This design was run with a modified .lib file in place of the original IHP SG13G2 PDK's. Gate delays, capacitances and power were changed (see the excerpt below), so these are not the results of the original IHP SG13G2. The PDK's .lef, .gds and wire RC files are unchanged.

$ cat config.mk
export PLATFORM = ihp-sg13g2
export DESIGN_NAME = mdu_sequencer_flat
export DESIGN_NICKNAME = d
export VERILOG_FILES = /design/src/rtl/mdu_sequencer_if.sv /design/src/rtl/mdu_sequencer.sv /design/src/flat_wrapper.sv
export SDC_FILE = /design/constraint.sdc
export NUM_CORES = 1
export LEC_CHECK = 0
export BUFFER_PORTS_ARGS = -buffer_cell sg13g2_buf_1
export CORE_MARGIN = 35
export CORE_UTILIZATION = 54
export DETAILED_ROUTE_END_ITERATION = 6
export LIB_FILES = /design/modified/sg13g2_stdcell_typ_1p20V_25C.lib
export PLACE_DENSITY = 0.77
export SYNTH_ARGS = -nofsm -noshare
export SYNTH_HDL_FRONTEND = slang
export SYNTH_SLANG_ARGS = --single-unit
export TNS_END_PERCENT = 10
$ cat constraint.sdc
create_clock -name Clk -period 3.21 [get_ports Clk]
set_input_delay 0.642 -clock Clk [delete_from_list [all_inputs] [get_ports Clk]]
set_output_delay 0.642 -clock Clk [all_outputs]
set_load 0.005 [all_outputs]
$ cat src/rtl/mdu_sequencer_if.sv
// Request/result bundle between the instruction decoder and the multiply/divide sequencer.
// Carries the op request and operands, HiLo read-back, stall, and the HiLo write port.
// The decoder holds Start until Stall drops; the sequencer reports completion with a one-cycle HiLoEn.
interface mdu_sequencer_if #(
    parameter int WIDTH = 32
);
    logic                 Start;
    logic [2:0]           Op;
    logic [WIDTH-1:0]     A;
    logic [WIDTH-1:0]     B;
    logic [2*WIDTH-1:0]   HiLoRead;
    logic                 Stall;
    logic                 HiLoEn;
    logic [2*WIDTH-1:0]   HiLoWrite;
    logic                 DivZero;

    // Decoder / pipeline side
    modport master (
        output Start, Op, A, B, HiLoRead,
        input  Stall, HiLoEn, HiLoWrite, DivZero
    );

    // Sequencer side
    modport slave (
        input  Start, Op, A, B, HiLoRead,
        output Stall, HiLoEn, HiLoWrite, DivZero
    );
endinterface

$ cat src/rtl/mdu_sequencer.sv
// Iterative shift-add multiply / restoring divide for HiLo (MULT/MULTU/DIV/DIVU/MADD/MSUB).
// Latency: issue cycle + 33 edges; HiLoEn pulses for one cycle 34 cycles after the issue cycle.
// Backpressure: Stall is high from the issue cycle through FIX; new Starts are only taken in IDLE.
module mdu_sequencer #(
    parameter int WIDTH = 32,
    parameter int ITER  = 32
) (
    input  logic          Clk,
    input  logic          Rst,
    mdu_sequencer_if.slave bus
);
    localparam int CW = (ITER > 1) ? $clog2(ITER) : 1;

    localparam logic [2:0] OP_MULT  = 3'b000;
    localparam logic [2:0] OP_MULTU = 3'b001;
    localparam logic [2:0] OP_DIV   = 3'b010;
    localparam logic [2:0] OP_DIVU  = 3'b011;
    localparam logic [2:0] OP_MADD  = 3'b100;
    localparam logic [2:0] OP_MSUB  = 3'b101;

    typedef enum logic [1:0] {
        IDLE = 2'd0,
        RUN  = 2'd1,
        FIX  = 2'd2,
        DONE = 2'd3
    } state_t;

    function automatic logic is_div_op(input logic [2:0] o);
        return (o == OP_DIV) || (o == OP_DIVU);
    endfunction

    function automatic logic is_signed_op(input logic [2:0] o);
        return (o == OP_MULT) || (o == OP_DIV) || (o == OP_MADD) || (o == OP_MSUB);
    endfunction

    state_t               state;
    logic [CW-1:0]        cnt;
    logic [2:0]           op_q;
    logic [WIDTH-1:0]     a_q;        // raw dividend, returned in Hi on divide-by-zero
    logic [WIDTH-1:0]     mcand;      // multiplicand magnitude, or divisor magnitude
    logic [2*WIDTH-1:0]   prod;       // {acc, multiplier} for multiply, {remainder, quotient} for divide
    logic [2*WIDTH-1:0]   hilo_q;
    logic                 sign_a;
    logic                 sign_b;
    logic                 hilo_en;
    logic [2*WIDTH-1:0]   hilo_write;
    logic                 div_zero;

    logic                 op_valid;
    logic                 accept;
    logic                 a_neg;
    logic                 b_neg;
    logic [WIDTH-1:0]     mag_a;
    logic [WIDTH-1:0]     mag_b;

    logic [WIDTH:0]       mul_sum;
    logic [2*WIDTH-1:0]   mul_next;
    logic [WIDTH:0]       div_sh;
    logic [WIDTH:0]       div_diff;
    logic                 div_ok;
    logic [2*WIDTH-1:0]   div_next;

    logic [2*WIDTH-1:0]   prod_s;
    logic [WIDTH-1:0]     quo_s;
    logic [WIDTH-1:0]     rem_s;
    logic [2*WIDTH-1:0]   fix_res;
    logic                 fix_dz;

    assign op_valid = (bus.Op <= OP_MSUB);
    assign accept   = (state == IDLE) && bus.Start && op_valid;

    // PC hold is combinational so the issue cycle itself is already stalled
    assign bus.Stall     = accept || (state == RUN) || (state == FIX);
    assign bus.HiLoEn    = hilo_en;
    assign bus.HiLoWrite = hilo_write;
    assign bus.DivZero   = div_zero;

    // Operand magnitudes and sign flags for the request being issued
    always_comb begin
        a_neg = is_signed_op(bus.Op) && bus.A[WIDTH-1];
        b_neg = is_signed_op(bus.Op) && bus.B[WIDTH-1];
        mag_a = a_neg ? -bus.A : bus.A;
        mag_b = b_neg ? -bus.B : bus.B;
    end

    // One shift-add multiply step and one restoring divide step on the shared product register
    always_comb begin
        mul_sum  = {1'b0, prod[2*WIDTH-1:WIDTH]} + (prod[0] ? {1'b0, mcand} : '0);
        mul_next = {mul_sum, prod[WIDTH-1:1]};
        div_sh   = {prod[2*WIDTH-1:WIDTH], prod[WIDTH-1]};
        div_diff = div_sh - {1'b0, mcand};
        div_ok   = (div_sh >= {1'b0, mcand});
        // remainder stays below the divisor, so the kept value always fits WIDTH bits
        div_next = {(div_ok ? div_diff[WIDTH-1:0] : div_sh[WIDTH-1:0]), prod[WIDTH-2:0], div_ok};
    end

    // Sign correction and final HiLo value, evaluated in FIX
    always_comb begin
        prod_s  = (sign_a ^ sign_b) ? -prod : prod;
        quo_s   = (sign_a ^ sign_b) ? -prod[WIDTH-1:0] : prod[WIDTH-1:0];
        rem_s   = sign_a ? -prod[2*WIDTH-1:WIDTH] : prod[2*WIDTH-1:WIDTH];
        fix_dz  = is_div_op(op_q) && (mcand == '0);
        fix_res = prod_s;
        case (op_q)
            OP_MADD: fix_res = hilo_q + prod_s;
            OP_MSUB: fix_res = hilo_q - prod_s;
            OP_DIV, OP_DIVU: begin
                if (fix_dz) fix_res = {a_q, {WIDTH{1'b1}}};
                else        fix_res = {rem_s, quo_s};
            end
            default: fix_res = prod_s;
        endcase
    end

    // Sequencer FSM: capture on issue, iterate ITER times, correct signs, pulse the HiLo write
    always_ff @(posedge Clk or negedge Rst) begin
        if (!Rst) begin
            state      <= IDLE;
            cnt        <= '0;
            op_q       <= '0;
            a_q        <= '0;
            mcand      <= '0;
            prod       <= '0;
            hilo_q     <= '0;
            sign_a     <= 1'b0;
            sign_b     <= 1'b0;
            hilo_en    <= 1'b0;
            hilo_write <= '0;
            div_zero   <= 1'b0;
        end else begin
            case (state)
                IDLE: begin
                    hilo_en <= 1'b0;
                    if (accept) begin
                        op_q     <= bus.Op;
                        a_q      <= bus.A;
                        hilo_q   <= bus.HiLoRead;
                        sign_a   <= a_neg;
                        sign_b   <= b_neg;
                        mcand    <= is_div_op(bus.Op) ? mag_b : mag_a;
                        prod     <= {{WIDTH{1'b0}}, (is_div_op(bus.Op) ? mag_a : mag_b)};
                        cnt      <= '0;
                        div_zero <= 1'b0;
                        state    <= RUN;
                    end
                end
                RUN: begin
                    prod <= is_div_op(op_q) ? div_next : mul_next;
                    cnt  <= cnt + CW'(1);
                    if (cnt == CW'(ITER - 1)) state <= FIX;
                end
                FIX: begin
                    hilo_write <= fix_res;
                    hilo_en    <= 1'b1;
                    if (fix_dz) div_zero <= 1'b1;
                    state      <= DONE;
                end
                default: begin
                    // DONE: the write pulse lasts exactly this cycle; Start is not looked at here
                    hilo_en <= 1'b0;
                    state   <= IDLE;
                end
            endcase
        end
    end
endmodule

$ cat src/flat_wrapper.sv
// flat-port wrapper written by rule: the top's interface ports become plain ports
module mdu_sequencer_flat 
#(
    parameter int WIDTH = 32,
    parameter int ITER  = 32
)
  (Clk, Rst, bus_Start, bus_Op, bus_A, bus_B, bus_HiLoRead, bus_Stall, bus_HiLoEn, bus_HiLoWrite, bus_DivZero);
  mdu_sequencer_if #(.WIDTH(WIDTH)) bus_i ();
  input  logic Clk;
  input  logic Rst;
  input wire logic [$bits(bus_i.Start)-1:0] bus_Start;
  input wire logic [$bits(bus_i.Op)-1:0] bus_Op;
  input wire logic [$bits(bus_i.A)-1:0] bus_A;
  input wire logic [$bits(bus_i.B)-1:0] bus_B;
  input wire logic [$bits(bus_i.HiLoRead)-1:0] bus_HiLoRead;
  output wire logic [$bits(bus_i.Stall)-1:0] bus_Stall;
  output wire logic [$bits(bus_i.HiLoEn)-1:0] bus_HiLoEn;
  output wire logic [$bits(bus_i.HiLoWrite)-1:0] bus_HiLoWrite;
  output wire logic [$bits(bus_i.DivZero)-1:0] bus_DivZero;
  assign bus_i.Start = bus_Start;
  assign bus_i.Op = bus_Op;
  assign bus_i.A = bus_A;
  assign bus_i.B = bus_B;
  assign bus_i.HiLoRead = bus_HiLoRead;
  assign bus_Stall = bus_i.Stall;
  assign bus_HiLoEn = bus_i.HiLoEn;
  assign bus_HiLoWrite = bus_i.HiLoWrite;
  assign bus_DivZero = bus_i.DivZero;
  mdu_sequencer #(.WIDTH(WIDTH), .ITER(ITER)) u_core (.Clk(Clk), .Rst(Rst), .bus(bus_i));
endmodule
$ cat ihp-sg13g2_excerpts/config.mk
# From ihp-sg13g2/config.mk (excerpt)
# A value set with ?= is a default, which the design's own settings replace.
export DONT_USE_CELLS += \
sg13g2_lgcp_1 \
sg13g2_sighold \
sg13g2_slgcp_1 \
sg13g2_dfrbp_2
export IO_PLACER_V ?= Metal2
export IO_PLACER_H ?= Metal3
export CORE_MARGIN ?= 17.5
export PLACE_DENSITY ?= 0.65
export MIN_ROUTING_LAYER    ?= Metal2
export MAX_ROUTING_LAYER    ?= Metal5
$ cat ihp-sg13g2_excerpts/tech.lef
# From ihp-sg13g2/lef/sg13g2_tech.lef (excerpt)
LAYER Metal2
  TYPE ROUTING ;
  DIRECTION VERTICAL ;
  PITCH 0.48 ;
  WIDTH 0.20 ;
END Metal2
LAYER Metal3
  TYPE ROUTING ;
  DIRECTION HORIZONTAL ;
  PITCH 0.42 ;
  WIDTH 0.20 ;
END Metal3
LAYER Metal4
  TYPE ROUTING ;
  DIRECTION VERTICAL ;
  PITCH 0.48 ;
  WIDTH 0.20 ;
END Metal4
LAYER Metal5
  TYPE ROUTING ;
  DIRECTION HORIZONTAL ;
  PITCH 0.42 ;
  WIDTH 0.20 ;
END Metal5
# From ihp-sg13g2/lef/sg13g2_stdcell.lef (excerpt)
SITE CoreSite
  CLASS CORE ;
  SIZE 0.48 BY 3.78 ;
END CoreSite
$ cat ihp-sg13g2_excerpts/setRC.tcl
# From ihp-sg13g2/setRC.tcl (excerpt)
# kohm/um and pF/um, for estimates until the routed wires are extracted.
set_layer_rc -layer Metal2 -resistance 2.53519E-03 -capacitance 1.69121E-04
set_layer_rc -layer Metal3 -resistance 1.54329E-03 -capacitance 1.82832E-04
set_layer_rc -layer Metal4 -resistance 6.31424E-04 -capacitance 1.66454E-04
set_layer_rc -layer Metal5 -resistance 6.84051E-04 -capacitance 8.57431E-05
set_wire_rc -signal -resistance 2.07259E-03 -capacitance 1.73072E-04
set_wire_rc -clock -resistance 2.48603E-03 -capacitance 1.44812E-04
$ cat ihp-sg13g2_excerpts/modified/cells.lib
/* modified .lib (not the original values) */
/* Excerpt of the modified library that the flow read. It holds, for a selection of cell families,
   the type with the most instances after synthesis of the first run. Some cells of the worst setup
   path after layout of the first run are included. Some of that path's arcs have their delay table,
   with only the index points near the path's slews and loads. Of an arc's conditions, only those
   that set its delay on the path are kept. The other tables are samples, cut to their first index
   points. Other cells, attributes and tables are omitted. */
/* /design/modified/sg13g2_stdcell_typ_1p20V_25C.lib (modified) */
library (sg13g2_stdcell_typ_1p20V_25C) {
  delay_model : table_lookup;
  capacitive_load_unit (1,pf);
  leakage_power_unit : "1pW";
  time_unit : "1ns";
  voltage_unit : "1V";
  nom_voltage : 1.2;
  power_lut_template (POWER_7x7ds1) {
    variable_1 : input_transition_time;
    variable_2 : total_output_net_capacitance;
  }
  lu_table_template (TIMING_DELAY_7x7ds1) {
    variable_1 : input_net_transition;
    variable_2 : total_output_net_capacitance;
  }
  power_lut_template (passive_POWER_7x1ds1) {
    variable_1 : input_transition_time;
  }
  cell (sg13g2_a21oi_1) {
    area : 9.072;
    cell_leakage_power : 191.177;
    pin (Y) {
      direction : "output";
      function : "!((A1*A2)+B1)";
      max_capacitance : 0.3;
    }
    pin (A1) {
      direction : "input";
      capacitance : 0.00304406;
    }
    pin (A2) {
      direction : "input";
      capacitance : 0.00307998;
    }
    pin (B1) {
      direction : "input";
      capacitance : 0.00290707;
    }
  }
  cell (sg13g2_a221oi_1) {
    area : 14.5152;
    pin (Y) {
      direction : "output";
      function : "!((A1*A2)+(B1*B2)+C1)";
      max_capacitance : 0.3;
      timing () {
        related_pin : "B2";
        timing_sense : negative_unate;
        timing_type : combinational;
        when : "(A1 * !A2 * B1 * !C1)";
        cell_rise (TIMING_DELAY_7x7ds1) {
          index_1 ("0.0186, 0.0966");
          index_2 ("0.001, 0.0234, 0.039");
          values ( \
            "0.0794286, 0.227106, 0.328673", \
            "0.100838, 0.249817, 0.35163" \
          );
        }
      }
    }
    pin (A1) {
      direction : "input";
      capacitance : 0.00299622;
    }
    pin (A2) {
      direction : "input";
      capacitance : 0.00303249;
    }
    pin (B1) {
      direction : "input";
      capacitance : 0.00295378;
    }
    pin (B2) {
      direction : "input";
      capacitance : 0.0030508;
    }
    pin (C1) {
      direction : "input";
      capacitance : 0.00288446;
    }
  }
  cell (sg13g2_and2_1) {
    area : 9.072;
    cell_leakage_power : 213.296;
    pin (X) {
      direction : "output";
      function : "(A*B)";
      max_capacitance : 0.3;
      timing () {
        related_pin : "A";
        timing_sense : positive_unate;
        timing_type : combinational;
        cell_rise (TIMING_DELAY_7x7ds1) {
          index_1 ("0.0186, 0.0966");
          index_2 ("0.001, 0.0234, 0.039");
          values ( \
            "0.0616567, 0.125626, 0.16627", \
            "0.0915931, 0.156468, 0.197041" \
          );
        }
      }
    }
    pin (A) {
      direction : "input";
      capacitance : 0.00236458;
    }
    pin (B) {
      direction : "input";
      capacitance : 0.00235859;
    }
  }
  cell (sg13g2_buf_1) {
    area : 7.2576;
    cell_leakage_power : 229.459;
    pin (X) {
      direction : "output";
      function : "A";
      max_capacitance : 0.3;
      timing () {
        related_pin : "A";
        timing_sense : positive_unate;
        timing_type : combinational;
        cell_fall (TIMING_DELAY_7x7ds1) {
          index_1 ("0.0186, 0.0966, 0.174");
          index_2 ("0.001, 0.0234, 0.039");
          values ( \
            "0.031092, 0.0636557, 0.0842367", \
            "0.050434, 0.0838602, 0.10448", \
            "0.0621984, 0.0964438, 0.117128" \
          );
        }
      }
    }
    pin (A) {
      direction : "input";
      capacitance : 0.00187861;
    }
  }
  cell (sg13g2_dfrbpq_1) {
    area : 48.9888;
    cell_leakage_power : 730.038;
    pin (Q) {
      direction : "output";
      function : "IQ";
      max_capacitance : 0.3;
      timing () {
        related_pin : "CLK";
        timing_sense : non_unate;
        timing_type : rising_edge;
        cell_rise (TIMING_DELAY_7x7ds1) {
          index_1 ("0.0186, 0.0966");
          index_2 ("0.0234, 0.039, 0.0648");
          values ( \
            "0.126287, 0.150977, 0.191943", \
            "0.14803, 0.172786, 0.213548" \
          );
        }
      }
    }
    pin (CLK) {
      direction : "input";
      capacitance : 0.00268659;
      internal_power () {
        rise_power (passive_POWER_7x1ds1) {
          index_1 ("0.0186, 0.0966");
          values ( \
            "0.00916884, 0.00884821" \
          );
        }
      }
    }
    pin (D) {
      direction : "input";
      capacitance : 0.00137703;
    }
    pin (RESET_B) {
      direction : "input";
      capacitance : 0.00493406;
    }
    ff (IQ,IQN) {
      clear : "RESET_B'";
      clocked_on : "CLK";
      next_state : "D";
    }
  }
  cell (sg13g2_inv_1) {
    area : 5.4432;
    cell_leakage_power : 153.098;
    pin (Y) {
      direction : "output";
      function : "!(A)";
      max_capacitance : 0.3;
      timing () {
        related_pin : "A";
        timing_sense : negative_unate;
        timing_type : combinational;
        cell_fall (TIMING_DELAY_7x7ds1) {
          index_1 ("0.0186, 0.0966, 0.174");
          index_2 ("0.001, 0.0234");
          values ( \
            "0.0178954, 0.0649334", \
            "0.0357158, 0.106065", \
            "0.0453661, 0.136706" \
          );
        }
      }
    }
    pin (A) {
      direction : "input";
      capacitance : 0.0028101;
    }
  }
  cell (sg13g2_mux2_1) {
    area : 18.144;
    cell_leakage_power : 305.46;
    pin (X) {
      direction : "output";
      function : "(!S*A0)+(S*A1)";
      max_capacitance : 0.3;
      timing () {
        related_pin : "S";
        timing_sense : negative_unate;
        timing_type : combinational;
        when : "(A0 * !A1)";
        cell_fall (TIMING_DELAY_7x7ds1) {
          index_1 ("0.0186, 0.0966, 0.174");
          index_2 ("0.001, 0.0234, 0.039");
          values ( \
            "0.0734617, 0.108483, 0.12763", \
            "0.0911558, 0.126138, 0.14535", \
            "0.102431, 0.137351, 0.156642" \
          );
        }
      }
    }
    pin (A0) {
      direction : "input";
      capacitance : 0.00180736;
    }
    pin (A1) {
      direction : "input";
      capacitance : 0.001875;
    }
    pin (S) {
      direction : "input";
      capacitance : 0.0032827;
    }
  }
  cell (sg13g2_nand2_1) {
    area : 7.2576;
    cell_leakage_power : 209.614;
    pin (Y) {
      direction : "output";
      function : "!(A*B)";
      max_capacitance : 0.3;
      timing () {
        related_pin : "A";
        timing_sense : negative_unate;
        timing_type : combinational;
        cell_rise (TIMING_DELAY_7x7ds1) {
          index_1 ("0.0186, 0.0966");
          index_2 ("0.001, 0.0234, 0.039");
          values ( \
            "0.0140852, 0.0538534, 0.0806595", \
            "0.0270975, 0.0802981, 0.10806" \
          );
        }
      }
    }
    pin (A) {
      direction : "input";
      capacitance : 0.00288593;
    }
    pin (B) {
      direction : "input";
      capacitance : 0.00297812;
    }
  }
  cell (sg13g2_nor2_1) {
    area : 7.2576;
    cell_leakage_power : 181.602;
    pin (Y) {
      direction : "output";
      function : "!(A+B)";
      max_capacitance : 0.3;
    }
    pin (A) {
      direction : "input";
      capacitance : 0.00215888;
    }
    pin (B) {
      direction : "input";
      capacitance : 0.00207253;
    }
  }
  cell (sg13g2_nor4_1) {
    area : 10.8864;
    pin (Y) {
      direction : "output";
      function : "!(A+B+C+D)";
      max_capacitance : 0.3;
      timing () {
        related_pin : "B";
        timing_sense : negative_unate;
        timing_type : combinational;
        cell_rise (TIMING_DELAY_7x7ds1) {
          index_1 ("0.0186, 0.0966, 0.174");
          index_2 ("0.001, 0.0234");
          values ( \
            "0.0865589, 0.294696", \
            "0.106107, 0.315203", \
            "0.11918, 0.331587" \
          );
        }
      }
    }
    pin (A) {
      direction : "input";
      capacitance : 0.00212059;
    }
    pin (B) {
      direction : "input";
      capacitance : 0.00213213;
    }
    pin (C) {
      direction : "input";
      capacitance : 0.00211035;
    }
    pin (D) {
      direction : "input";
      capacitance : 0.00201114;
    }
  }
  cell (sg13g2_o21ai_1) {
    area : 9.072;
    cell_leakage_power : 206.423;
    pin (Y) {
      direction : "output";
      function : "!((A1+A2)*B1)";
      max_capacitance : 0.3;
      timing () {
        related_pin : "A2";
        timing_sense : negative_unate;
        timing_type : combinational;
        cell_rise (TIMING_DELAY_7x7ds1) {
          index_1 ("0.0186, 0.0966, 0.174, 0.3294");
          index_2 ("0.001, 0.0234, 0.039");
          values ( \
            "0.043278, 0.160109, 0.239565", \
            "0.0650441, 0.186474, 0.26619", \
            "0.0803211, 0.212228, 0.292268", \
            "0.102361, 0.260104, 0.344861" \
          );
        }
      }
      internal_power () {
        related_pin : "B1";
        rise_power (POWER_7x7ds1) {
          index_1 ("0.0186, 0.0966");
          index_2 ("0.001, 0.0234");
          values ( \
            "0.00136365, 0.00177718", \
            "0.00124016, 0.00158713" \
          );
        }
      }
    }
    pin (A1) {
      direction : "input";
      capacitance : 0.00262981;
    }
    pin (A2) {
      direction : "input";
      capacitance : 0.00260567;
    }
    pin (B1) {
      direction : "input";
      capacitance : 0.00250351;
    }
  }
  cell (sg13g2_or2_1) {
    area : 9.072;
    cell_leakage_power : 182.683;
    pin (X) {
      direction : "output";
      function : "(A+B)";
      max_capacitance : 0.3;
      timing () {
        related_pin : "A";
        timing_sense : positive_unate;
        timing_type : combinational;
        cell_rise (TIMING_DELAY_7x7ds1) {
          index_1 ("0.0186, 0.0966, 0.174");
          index_2 ("0.001, 0.0234");
          values ( \
            "0.0298744, 0.0648407", \
            "0.0495711, 0.0848148", \
            "0.0622734, 0.0979779" \
          );
        }
      }
    }
    pin (A) {
      direction : "input";
      capacitance : 0.00224656;
    }
    pin (B) {
      direction : "input";
      capacitance : 0.00209038;
    }
  }
  cell (sg13g2_xnor2_1) {
    area : 14.5152;
    cell_leakage_power : 313.575;
    pin (Y) {
      direction : "output";
      function : "!(A^B)";
      max_capacitance : 0.3;
      timing () {
        related_pin : "A";
        timing_sense : non_unate;
        timing_type : combinational;
        cell_rise (TIMING_DELAY_7x7ds1) {
          index_1 ("0.0966, 0.174");
          index_2 ("0.001, 0.0234");
          values ( \
            "0.0622727, 0.166123", \
            "0.0752759, 0.187239" \
          );
        }
      }
      internal_power () {
        related_pin : "B";
        rise_power (POWER_7x7ds1) {
          index_1 ("0.0186, 0.0966");
          index_2 ("0.001, 0.0234, 0.039");
          values ( \
            "0.00851149, 0.00847611, 0.00828301", \
            "0.00815069, 0.00831938, 0.00827839" \
          );
        }
      }
    }
    pin (A) {
      direction : "input";
      capacitance : 0.0053407;
    }
    pin (B) {
      direction : "input";
      capacitance : 0.00483389;
    }
  }
}
(results with the modified .lib)
# --- Cells and area after synthesis of the first run, for the excerpt's cell types ---
synth_cell_usage:
  columns: ["cell_type", "count", "area_um2"]
  rows:
  - ["nand2_1", 469, 3403.8]
  - ["o21ai_1", 465, 4218.5]
  - ["buf_1", 400, 2903.0]
  - ["xnor2_1", 327, 4746.5]
  - ["a21oi_1", 284, 2576.4]
  - ["dfrbpq_1", 270, 13227.0]
  - ["nor2_1", 253, 1836.2]
  - ["mux2_1", 167, 3030.0]
  - ["inv_1", 157, 854.6]
  - ["a221oi_1", 50, 725.8]
  - ["and2_1", 50, 453.6]
  - ["or2_1", 38, 344.7]
  - ["nor4_1", 31, 337.5]
  - ["other types (27)", 806, 9125.1]
  - ["total", 3767, 47782.8]

# --- Cell delays on the worst setup path of the routed design of the first run ---
# Extracted parasitics: loads include the wires, and delays are computed at the effective capacitance, not at the whole load.
layout_path_start:
  kind: "reg-to-reg"
  launch_clk_at_ns: 0.1461
layout_path_arcs:
  columns: ["cell_type", "pins", "edges", "wire_delay_in_ns", "input_slew_ns", "load_cap_pF", "cell_delay_ns", "t_out_ns"]
  rows:
  - ["dfrbpq_1", "CLK to Q", "rise to rise", 0.0000, 0.0135, 0.0412, 0.1527, 0.2988]
  - ["xnor2_1", "A to Y", "rise to rise", 0.0004, 0.0981, 0.0164, 0.1337, 0.4330]
  - ["xnor2_1", "A to Y", "rise to fall", 0.0004, 0.1231, 0.0346, 0.1806, 0.6139]
  - ["buf_1", "A to X", "fall to fall", 0.0017, 0.1641, 0.0345, 0.1093, 0.7249]
  - ["buf_1", "A to X", "fall to fall", 0.0003, 0.0668, 0.0126, 0.0601, 0.7854]
  - ["a21o_1", "A1 to X", "fall to fall", 0.0001, 0.0285, 0.0051, 0.0796, 0.8651]
  - ["nor4_1", "B to Y", "fall to rise", 0.0001, 0.0243, 0.0107, 0.1783, 1.0434]
  - ["a221oi_1", "C1 to Y", "rise to fall", 0.0002, 0.1804, 0.0084, 0.0713, 1.1150]
  - ["a21o_2", "A2 to X", "fall to fall", 0.0001, 0.0715, 0.0148, 0.1262, 1.2413]
  - ["o21ai_1", "B1 to Y", "fall to rise", 0.0002, 0.0346, 0.0256, 0.0886, 1.3302]
  - ["a221oi_1", "A1 to Y", "rise to fall", 0.0006, 0.2048, 0.0239, 0.1824, 1.5132]
  - ["o21ai_1", "A2 to Y", "fall to rise", 0.0006, 0.1461, 0.0092, 0.1217, 1.6356]
  - ["[... 3 more ...]", null, null, null, null, null, null, null]
  - ["nor3_1", "B to Y", "rise to fall", 0.0005, 0.1824, 0.0101, 0.0848, 2.1386]
  - ["o21ai_1", "A1 to Y", "fall to rise", 0.0001, 0.0556, 0.0118, 0.1160, 2.2547]
  - ["a21o_1", "A2 to X", "rise to rise", 0.0002, 0.1090, 0.0057, 0.1011, 2.3560]
  - ["o21ai_1", "B1 to Y", "rise to fall", 0.0001, 0.0310, 0.0155, 0.0717, 2.4278]
  - ["nor2_2", "B to Y", "fall to rise", 0.0002, 0.0924, 0.0122, 0.0708, 2.4987]
  - ["a221oi_1", "B2 to Y", "rise to fall", 0.0002, 0.0593, 0.0081, 0.0716, 2.5704]
  - ["o21ai_1", "A2 to Y", "fall to rise", 0.0001, 0.0732, 0.0078, 0.0951, 2.6656]
  - ["a22oi_1", "A1 to Y", "rise to fall", 0.0000, 0.0848, 0.0075, 0.0750, 2.7406]
  - ["nor2_2", "A to Y", "fall to rise", 0.0001, 0.0560, 0.0113, 0.0646, 2.8053]
  - ["mux2_1", "S to X", "rise to fall", 0.0001, 0.0529, 0.0036, 0.0853, 2.8907]
  - ["a221oi_1", "B2 to Y", "fall to rise", 0.0000, 0.0196, 0.0040, 0.0998, 2.9904]
  - ["inv_1", "A to Y", "rise to fall", 0.0000, 0.0911, 0.0032, 0.0413, 3.0318]
layout_path_end:
  arrival_ns: 3.0318
  required_time_ns: 3.2916
  setup_slack_ns: 0.2598

(results with the modified .lib)
==> summary.md, run 1 <==
| Metric | Value |
|---|---|
| DRC viols | `0` |
| Number of global-route vias before repair | `24,899` |
| CTS tree | `built` |
| Worst slew pin tran | `0.5910 ns` |
| Total grt overflow | `0` |
| Vias | `~26,000` |
| Synthesis warning total | `1` |
| Clk sinks | `between 200 and 300` |
| Post-CTS Setup Repair Bufs | `0` |
| Skew final | `roughly 0.0037 ns` |
| Mapped Nets | `3,901` |
| Sequential share of the synthesized area | `0.2768` |
| IO buf count | `200` |
| Cell family with most CP delay | `compound AO/OA/AOI/OAI gates` |
| Post-cts resize count | `0` |
| Detailed Route Iter0 Violations | `around 1,600` |
| Period utilization | `0.9191` |
| XOR/XNOR share of the synthesized area | `0.1361` |
| CTS root buf | `buf_16` |
| Netlist Area Pre-Place | `47,790 sq um` |
| Crit path buf inv count | `3` |
| Area of the core | `86,480 sq um` |
| Max clock buf depth | `3` |
| DR WL/cell | `between 30 and 40 microns` |
| Synth area leaders | `dfrbpq_1, xnor2_1, o21ai_1` |
| Yosys top cell area share | `0.2768` |
| Avg Cell Area, Syn | `12.69 sq um` |
| Max stage delay on crit path | `roughly 0.2 ns` |
| Setup violators final | `0` |
| First-pass GRT wire length | `approximately 180 mm` |
| Crit path max-delay cell type | `and4_1` |
| Max-cap violations | `0` |
| Worst r2r path cells | `26` |
| Crit path kind | `reg2reg` |
| Via/cell ratio | `6.680` |
| Boundary Pins | `201` |
| Fin nets | `4,027` |
| Die Wd | `between 300 and 400 microns` |
| Die H | `367.5 microns` |
| Setup crit end kind | `register` |
| Critical Path Fanout Max | `8` |
| Slew Limit Fails | `0` |
| Antenna violations before repair | `0` |
| Hold Path Stages | `2` |
| Max Freq | `0.3390 GHz` |
| Top post-synthesis cells by count | `nand2_1, o21ai_1, buf_1` |
| DIE AREA | `135,000 sq um` |
| Yosys reg bits | `270` |
| HP Class | `reg2reg` |
| Unrepaired setup endpoints after global routing | `false` |
| Clock H-tree levels | `3` |
| Post-DRT Antenna Nets | `0` |
| Initial Util | `0.5526` |
| Sum of negative setup slack | `0 ns` |
| Max-fanout violation count | `0` |
| Worst setup SP type | `register` |
| Synth cell types | `40` |
| Area fraction in and, or, nand and nor cells after synthesis | `0.2205` |
| Count of final hold-check violations | `0` |
| Status | `finished, final reports clean` |
| Area Growth Syn to Fin | `5.088%` |
| Fraction of layout cells with a size suffix above 1 | `0.02104` |
| Normalized max-slew margin | `0.7643` |
| Ys flop type | `dfrbpq_1` |
| Req. time, crit path | `between 3 and 4 ns` |
| N_taps | `0` |
| Final hold slack | `around 0.16 ns` |
| Minimum clock period | `2.950 ns` |
| CTS Hold Bufs | `0` |
| Combinational family with the most area after synthesis | `simple AND/OR/NAND/NOR gates` |
| Row cnt | `77` |
| Most common cell in the netlist | `nand2_1` |
| Routability Congestion | `~0.53` |
| Clock transition at path regs | `0.01 ns` |
| Mapped Cells | `3,767` |
| Ant. Diodes | `0` |
| Clk Latency, worst-skew pair | `0.15 ns` |
| Total Routing Usage GR | `0.1094` |
| Largest net degree at the start of global routing | `9` |
| Multiplexer area fraction after synthesis | `0.06341` |
| Levels on crit path | `26` |
| TritonCTS buffer count | `43` |
| Final WL | `117.9 mm` |
| CP dominant cell by count | `o21ai_1` |
| DRT Pass-1 Iters | `6` |
| Top cell type by total area after synthesis | `dfrbpq_1` |
| DP HPWL | `96.95 mm` |
| Post-synthesis compound-gate area fraction | `0.2032` |
| Data arrival, critical path | `3.03 ns` |
-- layout make-up --
class | count | area (sq um)
Clock buffer | 49 | 2223
Sequential cell | 270 | 13230
Inverter | 158 | 861.8
Timing Repair Buffer | 567 | 4119
Multi-Input combinational cell | 2853 | 29780
Clock inverter | 1 | 7.258
Fill cell | 4897 | 36260
-- per-layer routing --
layer,vias up,track usage,wire length (microns),part of all wire
Metal1,13032,-,-,-
Metal2,11972,0.2427,52550,0.45
Metal3,1006,0.1944,57720,0.49
Metal4,29,0.003238,6896,0.059
Metal5,-,0.001343,681,0.0058
-- cell usage in the layout, fill, tap and decap left out, types with 130 or more instances in the layout --
master | synthesis | routed
o21ai_1 | 465 | 465
a21oi_1 | 284 | 284
buf_1 | 400 | 565
nand2_1 | 469 | 469
dfrbpq_1 | 270 | 270
a22oi_1 | 130 | 130
xnor2_1 | 327 | 327
nor2_1 | 253 | 253
inv_1 | 157 | 157
mux2_1 | 167 | 167
-- worst paths after layout --
check,slack [ns],startpoint,to
worst min register to register,0.16,u_core.bus.HiLoWrite[51]$_DFFE_PN0P_,u_core.bus.HiLoWrite[51]$_DFFE_PN0P_
worst max-delay path,0.26,u_core.sign_a$_DFFE_PN0P_,u_core.bus.HiLoWrite[62]$_DFFE_PN0P_
worst max register to register,0.26,u_core.sign_a$_DFFE_PN0P_,u_core.bus.HiLoWrite[62]$_DFFE_PN0P_
min in group asynchronous,0.76,Rst,u_core.prod[4]$_DFFE_PN0P_
worst min-delay path,0.16,u_core.bus.HiLoWrite[51]$_DFFE_PN0P_,u_core.bus.HiLoWrite[51]$_DFFE_PN0P_
max in group asynchronous,1.79,Rst,u_core.prod[50]$_DFFE_PN0P_
-- worst register-to-register path, delay by kind of cell (launching register included) --
kind / cells / stage delay (ns)
flops: 1 / 0.15
buf+inv: 3 / 0.21
xor+xnor: 2 / 0.31
mux: 1 / 0.09
simple gates: 7 / 0.82
compound gates: 13 / 1.31
-- logic make-up (layout without fill, tap and decap cells) --
family	after synthesis	count (layout)
mux	167	167
simple gates	1249	1249
flops	270	270
compound gates	989	989
xor+xnor	448	448
buf+inv	644	775
-- sequential cells by signal, summed over array words and instances (netlist names) --
signal	flops
u_core.bus.HiLoWrite	64
u_core.hilo_q	64
u_core.prod	64
u_core.a_q	32
u_core.mcand	32
u_core.cnt	5
u_core.op_q	3
u_core.state	2
u_core.bus.DivZero	1
u_core.bus.HiLoEn	1
u_core.sign_a	1
u_core.sign_b	1
-- stage by stage --
step / util / cell area [sq um] / instances / setup WS [ns]
6_report: 0.5807 / 50220 / 3898 / 0.2598
5_1_grt: 0.5807 / 50220 / 3898 / 0.01528
4_1_cts: 0.5807 / 50220 / 3898 / 0.3230
3_5_place_dp: 0.5549 / 47990 / 3848 / 0.2824
3_3_place_gp: 0.5549 / 47990 / 3848 / 0.3936
2_1_floorplan: - / 47790 / 3767 / 0.7861
Power of run 1 is not shown: default switching activity piles up to over one toggle a cycle in this logic, so the estimate is an artifact.
==> inputs of run 2 (changes only) <==
--- a/config.mk
+++ b/config.mk
@@ -6,11 +6,12 @@
 export NUM_CORES = 1
 export LEC_CHECK = 0
 export BUFFER_PORTS_ARGS = -buffer_cell sg13g2_buf_1
+export CAP_MARGIN = 20
 export CORE_MARGIN = 35
 export CORE_UTILIZATION = 54
 export DETAILED_ROUTE_END_ITERATION = 6
 export LIB_FILES = /design/modified/sg13g2_stdcell_typ_1p20V_25C.lib
-export PLACE_DENSITY = 0.77
+export PLACE_DENSITY = 0.73
 export SYNTH_ARGS = -nofsm -noshare
 export SYNTH_HDL_FRONTEND = slang
 export SYNTH_SLANG_ARGS = --single-unit
(results with the modified .lib)
==> run 2 against run 1 <==
  * First-iteration DRC count is 7.6% lower
  * Clock-buffer cell count is the same
  * Wire length rose by 0.72%
  * Cell count about the same
  * Critical path type unchanged
  * Critical endpoint unchanged
  * Largest cell class unchanged
==> summary.md, run 2 (synthesized netlist as in run 1, its figures left out) <==
| Metric | Value |
|---|---|
| Unrepaired setup endpoints after global routing | `false` |
| GRT Max-Usage Layer | `Metal2` |
| Fin nets | `~4,000` |
| Initial Util | `0.5526` |
| Max Freq | `approximately 0.36 GHz` |
| DIE AREA | `135,000 sq um` |
| Worst slew pin tran | `0.5779 ns` |
| Area Growth Syn to Fin | `5.133%` |
| First-pass GRT wire length | `between 150 and 200 mm` |
| Clk sinks | `between 200 and 300` |
| Req. time, crit path | `3.29 ns` |
| DRT Pass-1 Iters | `5` |
| Most common cell after layout, fill and taps aside | `buf_1` |
| Ant. Diodes | `0` |
| Total grt overflow | `0` |
| Worst setup SP type | `register` |
| Vias | `25,976` |
| Metal3 wire length | `58.96 mm` |
| Final WL | `118.7 mm` |
| Max-cap violations | `0` |
| Count of final hold-check violations | `0` |
| Minimum clock period | `approximately 2.8 ns` |
| Total Routing Usage GR | `0.1097` |
| Sum of negative setup slack | `0 ns` |
| Post-CTS Setup Repair Bufs | `0` |
| TritonCTS buffer count | `43` |
| Fraction of layout cells with a size suffix above 1 | `0.02102` |
| Row cnt | `77` |
| Post-DRT Antenna Nets | `0` |
| Metal4 Track Usage GR | `0.001588` |
| Grt Metal3 use | `0.1977` |
| Metal4 Wirelength | `5.854 mm` |
| Most frequent cells in the layout | `buf_1, nand2_1, o21ai_1` |
| Number of global-route vias before repair | `around 25,000` |
| Critical Path Fanout Max | `8` |
| Antenna violations before repair | `0` |
| DR WL/cell | `between 30 and 40 microns` |
| Die H | `~370 microns` |
| Metal2 WL | `53.75 mm` |
| IO buf count | `200` |
| Clk Latency, worst-skew pair | `0.15 ns` |
| Max clock buf depth | `3` |
| Metal2 Usage GRT | `0.2432` |
| Routability Congestion | `0.5287` |
| Data arrival, critical path | `approximately 2.9 ns` |
| Period utilization | `0.8734` |
| Status | `finished, final reports clean` |
| Clock H-tree levels | `3` |
| DRC viols | `0` |
| Largest net degree at the start of global routing | `9` |
| HP Class | `reg2reg` |
| Setup crit end kind | `register` |
| Boundary Pins | `201` |
| CTS Hold Bufs | `0` |
| Post-cts resize count | `0` |
| Die Wd | `367.5 microns` |
| Crit path kind | `reg2reg` |
| Normalized max-slew margin | `0.7695` |
| DP HPWL | `97.88 mm` |
| Slew Limit Fails | `0` |
| Setup violators final | `0` |
| CTS tree | `built` |
| Clock transition at path regs | `0.01 ns` |
| Detailed Route Iter0 Violations | `1,505` |
| Via/cell ratio | `6.659` |
| N_taps | `0` |
| Skew final | `0.007269 ns` |
| Max-fanout violation count | `0` |
| Pre-CTS WS | `0.3661 ns` |
| CTS root buf | `buf_16` |
| Area of the core | `about 86,000 sq um` |
| Final WS setup | `0.4063 ns` |
## run 2: changes by cell type in the layout (fill, tap and decap cells not counted), sizes merged
cell	previous run	this run
buf	616	619
## run 2: per-stage QoR
step                hold WS [ns]  instance area (sq um)  std cells    util
global route              0.1682                  50240       3901  0.5810
floorplan                 0.1477                  47790       3767       -
detailed placement        0.1566                  48010       3851  0.5552
finish                    0.1593                  50240       3901  0.5810
global placement          0.1547                  48010       3851  0.5552
CTS                       0.1589                  50240       3901  0.5810
## run 2: worst max-delay path, cell delays in order, from the launching register on
cell      delay [ns]
dfrbpq_1        0.12
nor4_2          0.19
and2_1          0.20
buf_1           0.10
and3_1          0.20
xnor2_1         0.09
mux2_1          0.05
a22oi_1         0.08
nor4_2          0.12
a221oi_1        0.12
o21ai_1         0.11
and4_1          0.19
nor3_2          0.05
nor3_1          0.15
nor3_1          0.07
o21ai_1         0.13
a21o_1          0.10
o21ai_1         0.07
nor2_2          0.06
a221oi_1        0.07
o21ai_1         0.11
a22oi_1         0.08
nor2_2          0.07
mux2_1          0.09
a221oi_1        0.10
inv_1           0.04
## run 2: final timing paths
check / startpoint / to / slack, ns / cells after the start
setup / recovery: u_core.prod[4]$_DFFE_PN0P_ / u_core.bus.HiLoWrite[62]$_DFFE_PN0P_ / 0.41 / 25
hold / removal: u_core.mcand[25]$_DFFE_PN0P_ / u_core.mcand[25]$_DFFE_PN0P_ / 0.16 / 2
setup reg to reg: u_core.prod[4]$_DFFE_PN0P_ / u_core.bus.HiLoWrite[62]$_DFFE_PN0P_ / 0.41 / 25
hold reg to reg: u_core.mcand[25]$_DFFE_PN0P_ / u_core.mcand[25]$_DFFE_PN0P_ / 0.16 / 2
max in group asynchronous: Rst / u_core.prod[51]$_DFFE_PN0P_ / 1.80 / 7
min in group asynchronous: Rst / u_core.hilo_q[13]$_DFFE_PN0P_ / 0.72 / 1
## run 2: per-layer routing
layer / part of all wire / vias to the layer above
Metal4: 0.049 / 20
Metal1: - / 13040
Metal2: 0.45 / 11977
Metal3: 0.50 / 939
Metal5: 0.0013 / -
## run 2: layout make-up
class | count | area (sq um)
timing repair buffer | 570 | 4140
sequential | 270 | 13230
clock buffer | 49 | 2223
multi-input combinational | 2853 | 29780
inverter | 158 | 861.8
fill | 4980 | 36240
clock inverter | 1 | 7.258
Power of run 2 is left out for the same reason.
==> inputs of run 3 (changes only) <==
--- a/config.mk
+++ b/config.mk
@@ -9,6 +9,7 @@
 export CAP_MARGIN = 20
 export CORE_MARGIN = 35
 export CORE_UTILIZATION = 54
+export CTS_BUF_LIST = sg13g2_buf_8
 export DETAILED_ROUTE_END_ITERATION = 6
 export LIB_FILES = /design/modified/sg13g2_stdcell_typ_1p20V_25C.lib
 export PLACE_DENSITY = 0.73
(results with the modified .lib)
==> run 3 against run 2 <==
  * Clock-buffer cell count stayed put
  * Hold slack worse by 0.00077 ns
  * Non-clock buffer count stayed put
  * Via count is 0.35% lower
  * Clock skew hardly changed
  * Core utilization is 1.2 points lower
  * First-iteration DRC count is 8.2% lower
  * Critical path type unchanged
  * Critical endpoint is now u_core.bus.HiLoWrite[63]$_DFFE_PN0P_
==> summary.md, run 3 (synthesized netlist as in run 1, its figures left out) <==
| Metric | Value |
|---|---|
| Worst setup SP type | `register` |
| Fillers | `between 5,000 and 6,000` |
| DRT Pass-1 Iters | `5` |
| CP dominant cell by count | `o21ai_1` |
| Post-cts resize count | `0` |
| Data arrival, critical path | `2.91 ns` |
| Area Growth Syn to Fin | `2.977%` |
| Final core occ | `0.5690` |
| IO buf count | `200` |
| Clk Latency, worst-skew pair | `0.17 ns` |
| Normalized max-slew margin | `0.7847` |
| Critical Path Fanout Max | `8` |
| Post-CTS Setup Repair Bufs | `0` |
| DP HPWL | `97.88 mm` |
| N_taps | `0` |
| Number of global-route vias before repair | `24,830` |
| Boundary Pins | `roughly 200` |
| HP Class | `reg2reg` |
| Clk sinks | `270` |
| Largest net degree at the start of global routing | `9` |
| Cell family with most CP delay | `compound AO/OA/AOI/OAI gates` |
| Clock transition at path regs | `0.02 ns` |
| Count of final hold-check violations | `0` |
| Crit path buf inv count | `2` |
| Max-cap violations | `0` |
| Final WL | `117.8 mm` |
| Via/cell ratio | `6.626` |
| CTS Hold Bufs | `0` |
| Fraction of layout cells with a size suffix above 1 | `0.02150` |
| Setup violators final | `0` |
| Detailed Route Iter0 Violations | `1,381` |
| Clock H-tree levels | `3` |
| CTS root buf | `buf_8` |
| Fin nets | `4,031` |
| DIE AREA | `135,000 sq um` |
| Die H | `367.5 microns` |
| Slew Limit Fails | `0` |
| Row cnt | `77` |
| Crit path max-delay cell type | `a221oi_1` |
| Skew final | `around 0.007 ns` |
| DRC viols | `0` |
| Worst r2r path cells | `27` |
| Most common cell after layout, fill and taps aside | `buf_1` |
| Max-fanout violation count | `0` |
| Unrepaired setup endpoints after global routing | `false` |
| Hold EP | `u_core.bus.HiLoWrite[42]$_DFFE_PN0P_` |
| Max stage delay on crit path | `~0.23 ns` |
| Sum of negative setup slack | `0 ns` |
| Die Wd | `367.5 microns` |
| Minimum clock period | `roughly 2.8 ns` |
| Vias | `25,886` |
| Ant. Diodes | `0` |
| Initial Util | `0.5526` |
| Internal reg-to-reg setup slack | `a little over 0.4 ns` |
| Period utilization | `0.8744` |
| Setup crit end kind | `register` |
| Routability Congestion | `0.5287` |
| TritonCTS buffer count | `44` |
| Hold Path Stages | `2` |
| Max clock buf depth | `3` |
| First-pass GRT wire length | `175.1 mm` |
| Worst slew pin tran | `~0.54 ns` |
| CTS tree | `built` |
| Most frequent cells in the layout | `buf_1, nand2_1, o21ai_1` |
| Reg2reg end | `u_core.bus.HiLoWrite[63]$_DFFE_PN0P_` |
| DR WL/cell | `30.14 microns` |
| Area of the core | `roughly 86,000 sq um` |
| Status | `finished, final reports clean` |
| Total grt overflow | `0` |
| Post-DRT Antenna Nets | `0` |
| Final hold slack | `roughly 0.16 ns` |
| Total Routing Usage GR | `0.1088` |
| R2R Path Start | `u_core.sign_a$_DFFE_PN0P_` |
| Max Freq | `around 0.36 GHz` |
| Req. time, crit path | `~3.3 ns` |
| Crit path kind | `reg2reg` |
| Hold_sp | `u_core.bus.HiLoWrite[42]$_DFFE_PN0P_` |
| Antenna violations before repair | `0` |
## run 3: changes by cell type in the layout (fill, tap and decap cells not counted)
cell | previous run | this run
buf_16 | 49 | 0
inv_1 | 157 | 161
inv_2 | 2 | 4
buf_8 | 0 | 49
## run 3: worst max path at each step
stage                                    start                              endpoint  slack [ns]  depth (start not counted)
floorplan                             bus_B[1]           u_core.prod[30]$_DFFE_PN0P_        0.79                         27
global placement                      bus_A[0]           u_core.prod[31]$_DFFE_PN0P_        0.49                         27
detailed placement                    bus_A[0]           u_core.prod[31]$_DFFE_PN0P_        0.37                         27
CTS                 u_core.prod[4]$_DFFE_PN0P_  u_core.bus.HiLoWrite[62]$_DFFE_PN0P_        0.43                         25
global route         u_core.sign_a$_DFFE_PN0P_  u_core.bus.HiLoWrite[62]$_DFFE_PN0P_        0.13                         26
finish               u_core.sign_a$_DFFE_PN0P_  u_core.bus.HiLoWrite[63]$_DFFE_PN0P_        0.40                         27
## run 3: final cells by class
cell class,instances,area (sq um),share of cell area
inverter,158,861.8,0.01751
clock buffer,49,1156,0.02349
multi-input combinational,2853,29780,0.6052
clock inverter,7,43.55,0.0008849
sequential,270,13230,0.2688
timing repair buffer,570,4140,0.08414
## run 3: worst register-to-register path: cells and delay by family, from the launching register on
kind | cells | stage delay, ns
flip-flops | 1 | 0.17
AO/OA/AOI/OAI | 15 | 1.41
XOR/XNOR | 2 | 0.31
multiplexers | 1 | 0.10
buffers and inverters | 2 | 0.20
AND/OR/NAND/NOR | 7 | 0.55
## run 3: per-stage QoR
| stage | std cells | setup slack, ns | area (sq um) |
|---|---|---|---|
| 2_1_floorplan | 3767 | 0.7861 | 47790 |
| 3_3_place_gp | 3851 | 0.4888 | 48010 |
| 3_5_place_dp | 3851 | 0.3661 | 48010 |
| 4_1_cts | 3907 | 0.4319 | 49210 |
| 5_1_grt | 3907 | 0.1326 | 49210 |
| 6_report | 3907 | 0.4031 | 49210 |
## run 3: per-layer routing
layer | global-route usage | vias up | wire [microns]
Metal4 | 0.002505 | 22 | 5845
Metal2 | 0.2388 | 11893 | 52910
Metal3 | 0.1971 | 925 | 58780
Metal5 | 0 | - | 215
Metal1 | - | 13046 | -
Power of run 3 is left out for the same reason.
